File: config.mk
export PLATFORM = ihp-sg13g2
export DESIGN_NAME = mem_arbiter
export DESIGN_NICKNAME = d
export VERILOG_FILES = /design/src/rtl/mem_arbiter_pkg.sv /design/src/rtl/mem_arbiter_rr_pick.sv /design/src/rtl/mem_arbiter.sv
export SDC_FILE = /design/constraint.sdc
export NUM_CORES = 1
export LEC_CHECK = 0
export BUFFER_PORTS_ARGS = -buffer_cell sg13g2_buf_4
export CAP_MARGIN = 25
export CORE_ASPECT_RATIO = 0.8
export CORE_MARGIN = 20
export CORE_UTILIZATION = 31
export DETAILED_ROUTE_END_ITERATION = 8
export PLACE_DENSITY = 0.78
export SETUP_SLACK_MARGIN = 0.15
export SLEW_MARGIN = 20
export SYNTH_ARGS = -nofsm -noshare
export SYNTH_HDL_FRONTEND = slang
export SYNTH_SLANG_ARGS = --single-unit
export TNS_END_PERCENT = 5
File: constraint.sdc
create_clock -name clock -period 1.5 [get_ports clock]
set_clock_uncertainty 0.2 [all_clocks]
set_input_delay 0.15 -clock clock [delete_from_list [all_inputs] [get_ports clock]]
set_output_delay 0.15 -clock clock [all_outputs]
set_load 0.01 [all_outputs]
File: src/rtl/mem_arbiter_pkg.sv
// rtl/mem_arbiter_pkg.sv - shared defaults, state encoding and index-width helper for mem_arbiter
package mem_arbiter_pkg;

    localparam int NUM_REQ_DEF = 4;
    localparam int DATA_W_DEF  = 32;
    localparam int ADDR_W_DEF  = 8;

    localparam logic [0:0] ST_ARB  = 1'b0;
    localparam logic [0:0] ST_HOLD = 1'b1;

    function automatic int idx_w(input int n);
        return (n > 1) ? $clog2(n) : 1;
    endfunction

endpackage

File: src/rtl/mem_arbiter_rr_pick.sv
// rtl/mem_arbiter_rr_pick.sv - combinational round-robin search starting just after last owner
module rr_pick
    import mem_arbiter_pkg::*;
#(
    parameter int N  = NUM_REQ_DEF,
    parameter int IW = idx_w(NUM_REQ_DEF)
) (
    input  logic [N-1:0]  req,
    input  logic [IW-1:0] last,
    output logic [N-1:0]  gnt,
    output logic [IW-1:0] idx,
    output logic          any
);

    logic [IW-1:0] cand;

    // Offsets 1..N visit every index once, ending on last itself.
    always_comb begin
        gnt  = '0;
        idx  = '0;
        any  = 1'b0;
        cand = '0;
        for (int k = 1; k <= N; k++) begin
            cand = IW'((int'(last) + k) % N);
            if (!any && req[cand]) begin
                any       = 1'b1;
                idx       = cand;
                gnt[cand] = 1'b1;
            end
        end
    end

endmodule

File: src/rtl/mem_arbiter.sv
// rtl/mem_arbiter.sv - round-robin RAM arbiter with lockable ownership and 1-cycle responses
module mem_arbiter
    import mem_arbiter_pkg::*;
#(
    parameter int NUM_REQ = NUM_REQ_DEF,
    parameter int DATA_W  = DATA_W_DEF,
    parameter int ADDR_W  = ADDR_W_DEF
) (
    input  logic                      clock,
    input  logic                      clear,
    input  logic [NUM_REQ-1:0]        req_valid,
    input  logic [NUM_REQ-1:0]        req_lock,
    input  logic [NUM_REQ-1:0]        req_wren,
    input  logic [NUM_REQ*ADDR_W-1:0] req_addr,
    input  logic [NUM_REQ*DATA_W-1:0] req_wdata,
    output logic [NUM_REQ-1:0]        req_gnt,
    output logic [NUM_REQ-1:0]        rsp_valid,
    output logic [DATA_W-1:0]         rsp_rdata,
    output logic [ADDR_W-1:0]         mem_addr,
    output logic [DATA_W-1:0]         mem_din,
    output logic                      mem_wren,
    input  logic [DATA_W-1:0]         mem_dout
);

    localparam int IW = idx_w(NUM_REQ);

    logic [0:0]         state;
    logic [IW-1:0]      last_owner;
    logic [NUM_REQ-1:0] pick_gnt;
    logic [IW-1:0]      pick_idx;
    logic               pick_any;
    logic [NUM_REQ-1:0] hold_mask;
    logic [NUM_REQ-1:0] gnt;
    logic [IW-1:0]      gnt_idx;
    logic               gnt_any;
    logic [NUM_REQ-1:0] rsp_pend;
    logic               rsp_wr;

    rr_pick #(.N(NUM_REQ), .IW(IW)) u_pick (
        .req  (req_valid),
        .last (last_owner),
        .gnt  (pick_gnt),
        .idx  (pick_idx),
        .any  (pick_any)
    );

    assign hold_mask = NUM_REQ'(1) << last_owner;

    // Grants are gated by clear so nothing leaks onto the RAM port during reset.
    always_comb begin
        gnt     = '0;
        gnt_idx = last_owner;
        gnt_any = 1'b0;
        if (clear) begin
            if (state == ST_HOLD) begin
                gnt     = req_valid & hold_mask;
                gnt_any = |(req_valid & hold_mask);
            end else begin
                gnt     = pick_gnt;
                gnt_idx = pick_idx;
                gnt_any = pick_any;
            end
        end
    end

    always_comb begin
        mem_addr = '0;
        mem_din  = '0;
        mem_wren = 1'b0;
        for (int i = 0; i < NUM_REQ; i++) begin
            if (gnt[i]) begin
                mem_addr = req_addr[i*ADDR_W +: ADDR_W];
                mem_din  = req_wdata[i*DATA_W +: DATA_W];
                mem_wren = req_wren[i];
            end
        end
    end

    always_ff @(posedge clock or negedge clear) begin
        if (!clear) begin
            state      <= ST_ARB;
            last_owner <= IW'(NUM_REQ - 1);
            rsp_pend   <= '0;
            rsp_wr     <= 1'b0;
        end else begin
            rsp_pend <= gnt;
            rsp_wr   <= mem_wren;
            if (gnt_any) begin
                last_owner <= gnt_idx;
                state      <= req_lock[gnt_idx] ? ST_HOLD : ST_ARB;
            end
        end
    end

    assign req_gnt   = gnt;
    assign rsp_valid = rsp_pend;
    assign rsp_rdata = (|rsp_pend && !rsp_wr) ? mem_dout : '0;

endmodule
Word level (Yosys, flattened, before mapping). Index checks and enable logic that the tools add are counted. W data, S select, Z words.

Flip-flop bits (word level): 8. Input bits: 206. Output and inout bits: 81. Logic and storage cells: 86.

Add/subtract/negate cells: 4. Order comparisons: 9. Shifts and indexed selects: 1. Muxes and demuxes: 50. Bitwise logic cells: 4. Reduce and logical (&&, ||, !) cells: 14.

Operator list (number): $mux W32 (5); $mux W8 (4); $mux W4 (6); $mux W1 (20); $lt A2 B3 Y1 const B (5); $mux W2 (6); $or A4 B4 Y4 (3); $bmux W1 S2 (5); $demux W1 S2 (4); $ge A2 B1 Y1 const B (4); $logic_and A1 B1 Y1 (8); $reduce_or A4 Y1 (2); $add A2 B1 Y2 const B (2); $add A2 B2 Y2 const B (2); $and A4 B4 Y4 (1); $logic_not A1 Y1 (4); $shl A1 B2 Y4 const A (1).

Longest topological paths before layout. Gate-level depths: netlist of the first run.

Word-level depth: 19. Gate-level depth with buffers: 9. Mapped depth without buffers: 7.

Cells and area by module. Synthesis of the first run repeated with hierarchy kept, for this count alone.

Cells, all modules: 304. Area, all modules: 3445.4 sq um.

Modules (own cells, without submodules): mem_arbiter (instances 1, cells an instance 267, area each 3102.5 sq um); rr_pick (instances 1, cells an instance 37, area each 342.9 sq um).

Worst setup path before layout of the first run. OpenSTA, ideal clock, no wires.

Path type: reg2out. Start: register last_owner[0]. End: output mem_wren. Data arrival time: 1.189 ns. Data required time: 1.150 ns. Path slack: -0.039 ns. Cell stages (with the launch flop): 9. Cells stage by stage: dfrbpq_1 nor2b_1 and2_1 a221oi_1 or4_1 a21oi_2 buf_8 nand2_2 nand3_1.

Word-level cells in the longest chain between the ends: 19. Elaborated cells on any way between the ends: 56.

RTL lines: start, declared (line mem_arbiter.sv:28) `logic [IW-1:0] last_owner;`; start signal, assigned (line mem_arbiter.sv:82) `last_owner <= IW'(NUM_REQ - 1);`; start signal, assigned (line mem_arbiter.sv:89) `last_owner <= gnt_idx;`; branches (longest 13 deep; another with $lt A2 B3 Y1); $mux W4 * (line mem_arbiter.sv:55) `if (state == ST_HOLD) begin`; $mux W4 * (line mem_arbiter.sv:54) `if (clear) begin`; $mux W1 (3 in a row) (line mem_arbiter.sv:71) `if (gnt[i]) begin`; $mux W1 * (line mem_arbiter.sv:71); end, declared (line mem_arbiter.sv:21) `output logic mem_wren,`.

Every way passes the cells marked *. The select of a mux whose other input is x is not followed.

Worst setup path after layout of the first run.
Start: register last_owner[0]. End: output mem_addr[6].

Word-level cells in the longest chain between the ends: 19. Elaborated cells on any way between the ends: 56.

RTL lines: branches (longest 13 deep; another with $lt A2 B3 Y1); $mux W4 * (line mem_arbiter.sv:55); $mux W4 * (line mem_arbiter.sv:54); $mux W8 (3 in a row) (line mem_arbiter.sv:71); $mux W8 * (line mem_arbiter.sv:71); end, declared (line mem_arbiter.sv:19) `output logic [ADDR_W-1:0] mem_addr,`.

Marks and branches as above.

==> qor.txt, run 1 <==
busiest grt layer: Metal2
R2R depth: 9
outcome: finished with violations
DIE WIDTH: 156 um
failing checks: setup timing
synthesized instance count: 313
Max stage delay cell, worst path: dfrbpq_2
final-report hold violation count: 0
area grow syn2layout: 148%
P_leak: 215 nW
Syn Area/Cell: 10.6 um2
min Tclk post-route: 1830 ps
clk buf depth: 2
Synthesis Warnings: 1
syn nets: 519
Num CTS Buffers: 3
first-pass GRT wire length: 27,700 um
max-fanout violation count: 0
critical path type: reg2out
CTS Root Cell: buf_4
DP HPWL: 18,400 um
die area: 20,700 um2
final setup vio count: 48
final WL: 20,200 um
CP most frequent cell: buf_8
cell area after layout: 8260 um2
pwr dens: 451 nW/um2
GR Metal2 Demand/Resource: 28.4%
fill cell count: 427
tap cells: 0
max_slew headroom: 91.8%
GR Util All Layers: 12.4%
Overall Power: 0.00373 W
largest net degree at the start of global routing: 9
Metal3 global-route usage: 21.8%
DP Area: 8070 um2
routability congestion estimate: 0.682
nets: 863
Worst VDD drop: 15.2 mV
fin worst setup slack: -335 ps
CTS H-Tree Depth: 1
r2r startpoint: last_owner[0]
wire per inst: 30.8 um
Critical Path AT: 1480 ps
starting density of the core: 33.2%
Critical Path Start: last_owner[0]
Core ar.: 10,000 um2
top_reg_cell synth: dfrbpq_1
Synth cell types: 31
critical path capture point: mem_addr[6]
pre-CTS setup slack: -176 ps
insertion delay to the later sink of the worst-skew pair: 160 ps
critical path cell sequence: nor2b_2, and2_1, a221oi_1, or4_1, a21oi_2, buf_8, buf_8, nand2_2, nand3_1, buf_4
TritonRoute pass-1 iters: 4
RSZ-0062 raised after global routing: yes
CTS tree: built
number of synthesized register bits: 8
DRC viols: 0
row count: 23
min-delay worst type: in2reg
Syn Std Cell Area: 3330 um2
Worst Path Required: 1150 ps
largest area contributor in the netlist: a22oi_1
vias per cell: 5.22
Placed Instances: 647
most common cell in the netlist: nand2_1
synth top area cells: a22oi_1, nand2_2, nand3_1, dfrbpq_1, nand2_1
Tcrit/Tclk final: 122%
post-synth top area share: 14.4%
IO buf count: 286
Setup TNS Final: -13,230 ps
Reg2Reg Capture Point: rsp_wr
R2R setup slack: -80 ps
Synth top cells by count: nand2_1, nand3_1, a22oi_1
Vias: 3,425
total global routing overflow: 0
Post-Layout Cell Count: 656
register area share after synthesis: 11.8%
Startpoint Class: flop
Worst Tran Pin Value: 205 ps
vias in the first global route: 3,527
Slowest Stage Delay on Critical Path: 240 ps
antenna viol nets, final: 0
Peak Freq: 0.545 GHz
clk sinks: 8
# IOs: 287
Metal4 usage: 0.178%
initial antenna violation count: 0
Starting DRT DRC Count: 247
Final Max Tran Viols: 0
maximum fanout along the worst path: 7
Antenna Cells: 0
ratio of cells with drive above 1 in the final layout: 57.8%
Max Cap Viol: 0
CTS clk-pin slew, worst paths: 40 ps
CP endpoint kind: primary output
Die Height: 133 um
routing by layer:
metal   vias to the layer above  wire length, um
Metal5                        -                0
Metal3                      110            10000
Metal1                     1786                -
Metal2                     1529             9540
Metal4                        0              640
timing repair:
action,in CTS,in global routing
setup endpoints to repair,66,76
gates resized for setup,14,7
pin swaps,6,1
setup buffers,4,0
hold endpoints to repair,3,0
hold buffers,1,0
placed cells by master, fill, tap and decap left out, types with 3 or more instances in the layout:
master | netlist | final
buf_1 | 16 | 42
buf_2 | 5 | 13
nand2_2 | 39 | 39
inv_1 | 7 | 6
o21ai_1 | 12 | 12
a22oi_1 | 44 | 44
and2_1 | 35 | 35
a21oi_1 | 7 | 6
nand3_1 | 46 | 46
buf_4 | 1 | 297
dfrbpq_1 | 8 | 6
nand2_1 | 52 | 52
nor2_1 | 8 | 7
buf_8 | 5 | 15
nand2b_1 | 3 | 3
registers in the layout, indices dropped and copies added (netlist names):
| signal | count |
|---|---|
| state | 1 |
| rsp_valid | 4 |
| last_owner | 2 |
| rsp_wr | 1 |
through the flow:
stage	hold WS [ps]	util, %
CTS	67.9	82.0
global route	89.5	82.5
detailed placement	162	80.6
finish	71.6	82.5
floorplan	47.0	-
global placement	165	80.6
worst min path at each step:
stage                           start            end  cells past startpoint
after floorplan                 clear  last_owner[1]                      0
after global placement          clear  last_owner[1]                      1
after detailed placement        clear  last_owner[0]                      1
after CTS                 req_lock[1]          state                      5
after global routing      req_lock[1]          state                      5
final                     req_lock[1]          state                      5
layout make-up:
cell class | count | area [um2] | area share (%)
repair buffers | 366 | 5140 | 62.3
clock buffers | 4 | 50.8 | 0.615
inverters | 7 | 39.9 | 0.483
multi-input cells | 271 | 2630 | 31.9
flip-flops and latches | 8 | 396 | 4.79
cells by family after synthesis:
kind of cell              synth area share (%)
DFF                                       11.8
xor gates and xnor gates                 0.437
buffers and inverters                     9.99
muxes                                     1.15
AOI/OAI and AO/OA                         20.8
and+or+nand+nor                           55.8
worst max-delay path: cells and delay by family (launching register included):
kind,cells,cell delay (ps)
compound gates,2,200
flops,1,240
simple gates,5,570
buf+inv,3,320
report_power, final:
group          total (W)  switching [W]  internal [W]
logic            0.00314        0.00137       0.00177
clock network   0.000134      0.0000530     0.0000807
registers       0.000457      0.0000621      0.000395
total            0.00373        0.00148       0.00225
Power figures use the tool's default switching activity.
==> run 2, diff against run 1 <==
BUFFER_PORTS_ARGS = unset   (was -buffer_cell sg13g2_buf_4)
CORE_UTILIZATION = 55   (was 31)
DONT_BUFFER_PORTS = 1   (was unset)
PLACE_DENSITY = 0.73   (was 0.78)
==> run 2 against run 1 <==
  * The run still ends with setup timing unresolved
  * Clock power hardly changed
  * Non-clock buffer count is 299 lower
  * Sequential power is 1% lower
  * Combinational power is 32% lower
  * Via count is 25% lower
  * Hold slack worse by 62 ps
  * Largest cell class is now multi-input combinational cells
  * Global-route usage is 0.82 points higher
  * Sequential share of layout area is 4.7 points higher
  * Register-to-register slack hardly changed
  * Critical path depth stayed put
==> qor.txt, run 2 (synthesis gave the netlist of run 1 again) <==
Num CTS Buffers: 3 (unchanged)
max-fanout violation count: 0 (unchanged)
row count: 17 (was 23)
Slowest Stage Delay on Critical Path: 210 ps (was 240 ps)
cell area after layout: 4170 um2 (was 8260 um2)
total global routing overflow: 0 (unchanged)
DP HPWL: 13,200 um (was 18,400 um)
Metal3 global-route usage: 22.6% (was 21.8%)
starting density of the core: 59.9% (was 33.2%)
antenna viol nets, final: 0 (unchanged)
die area: 13,900 um2 (was 20,700 um2)
critical path cell sequence: buf_8, nand3b_1, o21ai_1, a221oi_1, or4_1, a21oi_2, buf_2, buf_2, nand2_2, nand3_1 (was nor2b_2, and2_1, a221oi_1, or4_1, a21oi_2, buf_8, buf_8, nand2_2, nand3_1, buf_4)
nets: 564 (was 863)
Core ar.: 5550 um2 (was 10,000 um2)
GR Util All Layers: 13.2% (was 12.4%)
Worst Tran Pin Value: 243 ps (was 205 ps)
Max stage delay cell, worst path: dfrbpq_2 (unchanged)
vias in the first global route: 2,354 (was 3,527)
Peak Freq: 0.561 GHz (was 0.545 GHz)
pre-CTS setup slack: -96.3 ps (was -176 ps)
final WL: 15,100 um (was 20,200 um)
CP most frequent cell: buf_2 (was buf_8)
Startpoint Class: flop (unchanged)
TritonRoute pass-1 iters: 5 (was 4)
P_leak: 123 nW (was 215 nW)
failing checks: setup timing (unchanged)
CTS tree: built (unchanged)
clk sinks: 8 (unchanged)
first-pass GRT wire length: 20,000 um (was 27,700 um)
Critical Path AT: 1430 ps (was 1480 ps)
maximum fanout along the worst path: 7 (unchanged)
Worst Hold Margin: 9.79 ps (was 71.6 ps)
GR Metal2 Demand/Resource: 31.1% (was 28.4%)
DRC viols: 0 (unchanged)
busiest grt layer: Metal2 (unchanged)
commonest non-fill, non-tap cell in the layout: nand2_1 (was buf_4)
Antenna Cells: 0 (unchanged)
ratio of cells with drive above 1 in the final layout: 29.7% (was 57.8%)
final-report hold violation count: 0 (unchanged)
IO buf count: 0 (was 286)
tap cells: 0 (unchanged)
largest net degree at the start of global routing: 13 (was 9)
initial antenna violation count: 0 (unchanged)
Metal4 usage: 0.200% (was 0.178%)
min Tclk post-route: 1780 ps (was 1830 ps)
max reg flops: 4 (unchanged)
routability congestion estimate: 0.742 (was 0.682)
vias per cell: 7.16 (was 5.22)
area grow syn2layout: 25.4% (was 148%)
CTS clk-pin slew, worst paths: 40 ps (about the same)
Starting DRT DRC Count: 249 (was 247)
Worst Path Required: 1150 ps (about the same)
# IOs: 287 (unchanged)
fill cell count: 276 (was 427)
Overall Power: 0.00274 W (was 0.00373 W)
commonest non-fill, non-tap cells in the layout: nand2_1, nand3_1, a22oi_1 (was buf_4, nand2_1, nand3_1)
RSZ-0062 raised after global routing: yes (unchanged)
clk buf depth: 2 (unchanged)
Die Height: 110 um (was 133 um)
fin worst setup slack: -283 ps (was -335 ps)
Worst VDD drop: 7.54 mV (was 15.2 mV)
max_slew headroom: 90.3% (was 91.8%)
min-delay worst type: in2reg (unchanged)
Vias: 2,556 (was 3,425)
CTS Root Cell: buf_4 (unchanged)
wire per inst: 42.3 um (was 30.8 um)
outcome: finished with violations (unchanged)
pwr dens: 657 nW/um2 (was 451 nW/um2)
CTS H-Tree Depth: 1 (unchanged)
Max Cap Viol: 0 (unchanged)
insertion delay to the later sink of the worst-skew pair: 170 ps (was 160 ps)
DP Area: 3840 um2 (was 8070 um2)
CP endpoint kind: primary output (unchanged)
Tcrit/Tclk final: 119% (was 122%)
DIE WIDTH: 127 um (was 156 um)
critical path type: reg2out (unchanged)
final setup vio count: 46 (was 48)
Final Max Tran Viols: 0 (unchanged)
-- run 2: cell types whose count changed in the layout (fill, tap and decap cells not counted), sizes merged --
| cell | change |
|---|---|
| buf | -301 |
| dlygate4sd3 | +2 |
-- run 2: metrics by stage --
stage                     instances  util [%]  setup TNS (ps)
after floorplan                 313         -               0
after global placement          345      69.2            -509
after global routing            357      75.1          -14910
after CTS                       355      73.0           -8950
final                           357      75.1          -10150
after detailed placement        345      69.2           -2060
-- run 2: path summary, 6_finish.rpt --
path / startpoint / endpoint / slack, ps / cells after the start
hold / removal: clear / rsp_valid[1] / 10 / 2
min in group asynchronous: clear / last_owner[0] / 460 / 1
setup / recovery: last_owner[0] / mem_addr[2] / -280 / 10
max in group asynchronous: clear / rsp_valid[0] / 610 / 1
setup reg to reg: last_owner[0] / state / -90 / 9
hold reg to reg: state / state / 290 / 3
-- run 2: timing repair --
action | 4_1_cts | 5_1_grt
pin swaps | 45 | 22
endpoints found under the setup margin | 57 | 59
resized for setup | 22 | 14
hold buffers | 3 | 0
hold endpoints to repair | 9 | 0
setup buffers | 3 | 2
-- run 2: cell type report --
type | count | area, um2 | share of cell area [%]
clock buffers | 4 | 50.8 | 1.22
multi-input cells | 271 | 2640 | 63.4
repair buffers | 67 | 1040 | 25.0
flip-flops and latches | 8 | 397 | 9.53
inverters | 7 | 38.1 | 0.914
-- run 2: critical path: cells and delay by family (launching register included) --
kind / cells / cell delay [ps]
buffers and inverters: 3 / 320
DFF: 1 / 210
and+or+nand+nor: 4 / 420
AOI/OAI and AO/OA: 3 / 300
-- run 2: power by group --
part           total (W)  switching [W]  internal, W
logic            0.00215        0.00114      0.00102
registers       0.000451      0.0000572     0.000394
clock network   0.000135      0.0000540    0.0000807
total            0.00274        0.00125      0.00149
-- run 2: metal layers --
| metal | routed length (um) | vias up |
|---|---|---|
| Metal5 | 0 | - |
| Metal4 | 738 | 0 |
| Metal3 | 7460 | 162 |
| Metal2 | 6920 | 1207 |
| Metal1 | - | 1187 |
==> run 3, diff against run 2 <==
PLACE_DENSITY = 0.7   (was 0.73)
clock period = 1.7 ns   (was 1.5 ns; I/O delays follow)
==> run 3 against run 2 <==
  * The run still ends with setup timing unresolved
  * Via count decreased by 2.3%
  * Global-route usage increased by 0.25 points
  * Register-to-register slack improved by 120 ps
  * Worst setup slack improved by 150 ps
  * Count of clock-buffer cells in the layout decreased by 1
  * Cell count decreased by 3.6%
  * Critical path depth decreased by 1
  * Non-clock buffer count decreased by 12
  * Flip-flop and latch count unchanged
  * Hold slack got worse by 6.7 ps
  * Sequential power decreased by 8.9%
  * Clock power decreased by 20%
  * Largest cell class unchanged
  * Highest routed layer is now Metal5
==> qor.txt, run 3 (synthesis gave the netlist of run 1 again) <==
area occupied by multi-input gates: 2620 um2 (was 2640 um2)
R2R setup slack: 30 ps (was -90 ps)
commonest non-fill, non-tap cell in the layout: nand2_1 (unchanged)
Worst Tran Pin Value: 235 ps (was 243 ps)
final setup vio count: 42 (was 46)
Peak Freq: 0.544 GHz
starting density of the core: 59.9% (unchanged)
Tcrit/Tclk final: 108%
IO buf count: 0 (unchanged)
max-fanout violation count: 0 (unchanged)
die area: 13,900 um2 (unchanged)
Die Height: 110 um (unchanged)
critical path type: reg2out (unchanged)
initial antenna violation count: 0 (unchanged)
total global routing overflow: 0 (unchanged)
TritonRoute pass-1 iters: 4 (was 5)
outcome: finished with violations (unchanged)
Worst VDD drop: 4.50 mV (was 7.54 mV)
r2r startpoint: last_owner[0] (unchanged)
largest net degree at the start of global routing: 13 (unchanged)
wire per inst: 43.4 um (was 42.3 um)
fin worst setup slack: -137 ps (was -283 ps)
final-report hold violation count: 0 (unchanged)
max_slew headroom: 90.6% (was 90.3%)
P_leak: 134 nW (was 123 nW)
Startpoint Class: flop (unchanged)
# IOs: 287 (unchanged)
DP Area: 3550 um2 (was 3840 um2)
Num CTS Buffers: 3 (unchanged)
insertion delay to the later sink of the worst-skew pair: 170 ps (about the same)
Critical Path AT: 1470 ps (was 1430 ps)
CTS Root Cell: buf_4 (unchanged)
min-delay worst type: in2reg (unchanged)
routability congestion estimate: 0.730 (was 0.742)
CTS H-Tree Depth: 1 (unchanged)
tap cells: 0 (unchanged)
CP endpoint kind: primary output (unchanged)
R2R depth: 9 (unchanged)
Max Cap Viol: 0 (unchanged)
max reg flops: 4 (unchanged)
Vias: 2,496 (was 2,556)
row count: 17 (unchanged)
RSZ-0062 raised after global routing: yes (unchanged)
ratio of cells with drive above 1 in the final layout: 24.7% (was 29.7%)
area grow syn2layout: 16.4% (was 25.4%)
GR Util All Layers: 13.5% (was 13.2%)
critical path capture point: mem_addr[5] (was mem_addr[2])
Hold Path Cell Cnt: 2 (unchanged)
vias in the first global route: 2,317 (was 2,354)
CTS tree: built (unchanged)
Setup TNS Final: -4470 ps (was -10,150 ps)
fill cell count: 296 (was 276)
pwr dens: 555 nW/um2 (was 657 nW/um2)
maximum fanout along the worst path: 6 (was 7)
min Tclk post-route: 1840 ps
Starting DRT DRC Count: 169 (was 249)
clk sinks: 8 (unchanged)
DRC viols: 0 (unchanged)
sequential cell area: 396 um2 (was 397 um2)
Core ar.: 5550 um2 (unchanged)
CTS clk-pin slew, worst paths: 40 ps (about the same)
Reg2Reg Capture Point: rsp_wr (was state)
antenna viol nets, final: 0 (unchanged)
final WL: 14,900 um (was 15,100 um)
DIE WIDTH: 127 um (unchanged)
first-pass GRT wire length: 20,200 um (was 20,000 um)
vias per cell: 7.26 (was 7.16)
commonest non-fill, non-tap cells in the layout: nand2_1, nand3_1, a22oi_1 (unchanged)
Antenna Cells: 0 (unchanged)
Worst Path Required: 1330 ps (was 1150 ps)
nets: 552 (was 564)
Final Max Tran Viols: 0 (unchanged)
Critical Path Start: last_owner[0] (unchanged)
DP HPWL: 13,200 um (about the same)
failing checks: setup timing (unchanged)
clk buf depth: 2 (unchanged)
cell area after layout: 3870 um2 (was 4170 um2)
## run 3: cell types whose count changed in the layout (fill, tap and decap cells not counted), sizes merged
cell,delta
buf,-11
dlygate4sd3,-2
## run 3: routing by layer
layer,track usage [%],wire length [um],share of wire (%)
Metal5,0.0787,27,0.18
Metal4,0.433,744,5.0
Metal3,22.6,7470,50
Metal2,31.8,6670,45
## run 3: what timing repair did
action	in CTS	in global routing
pin swaps	65	12
hold buffers	1	0
endpoints found under the setup margin	47	56
setup buffers	9	0
gates resized for setup	21	9
hold endpoints to repair	8	0
## run 3: how the worst min path moves through the flow
stage | from | end | slack (ps)
final | req_wren[0] | rsp_wr | 3
after global routing | req_wren[0] | rsp_wr | 1
after CTS | req_wren[0] | rsp_wr | 0.2
after detailed placement | clear | last_owner[0] | 70
after global placement | clear | last_owner[0] | 70
after floorplan | clear | last_owner[0] | 70
## run 3: area by class of cell
| type | count | share of cell area [%] |
|---|---|---|
| clock buffer | 3 | 1.13 |
| timing repair buffer | 55 | 20.0 |
| sequential | 8 | 10.2 |
| multi-input combinational | 271 | 67.7 |
| inverter | 7 | 1.03 |
## run 3: critical path: stages (launching register included)
cell and delay, ps:
dfrbpq_2 220, buf_8 90, o21ai_1 150, a221oi_1 170
or4_1 200, a21oi_2 130, buf_8 130, buf_8 80
nand2_2 50, nand3_1 80
## run 3: stage by stage
step	total power (W)	util (%)	setup slack, ps	hold WS [ps]	cells
after global routing	0.00229	69.7	-229	1.05	344
after floorplan	0.00148	-	159	67.0	313
final	0.00215	69.7	-137	3.11	344
after CTS	0.00210	68.9	-89.0	0.230	344
after detailed placement	0.00188	63.9	7.42	73.0	331
after global placement	0.00185	63.9	39.4	73.8	331
## run 3: where the power goes
part | internal, W | switching [W] | total (W)
combinational | 0.000685 | 0.000945 | 0.00163
sequential | 0.000348 | 0.0000624 | 0.000411
clock | 0.0000645 | 0.0000434 | 0.000108
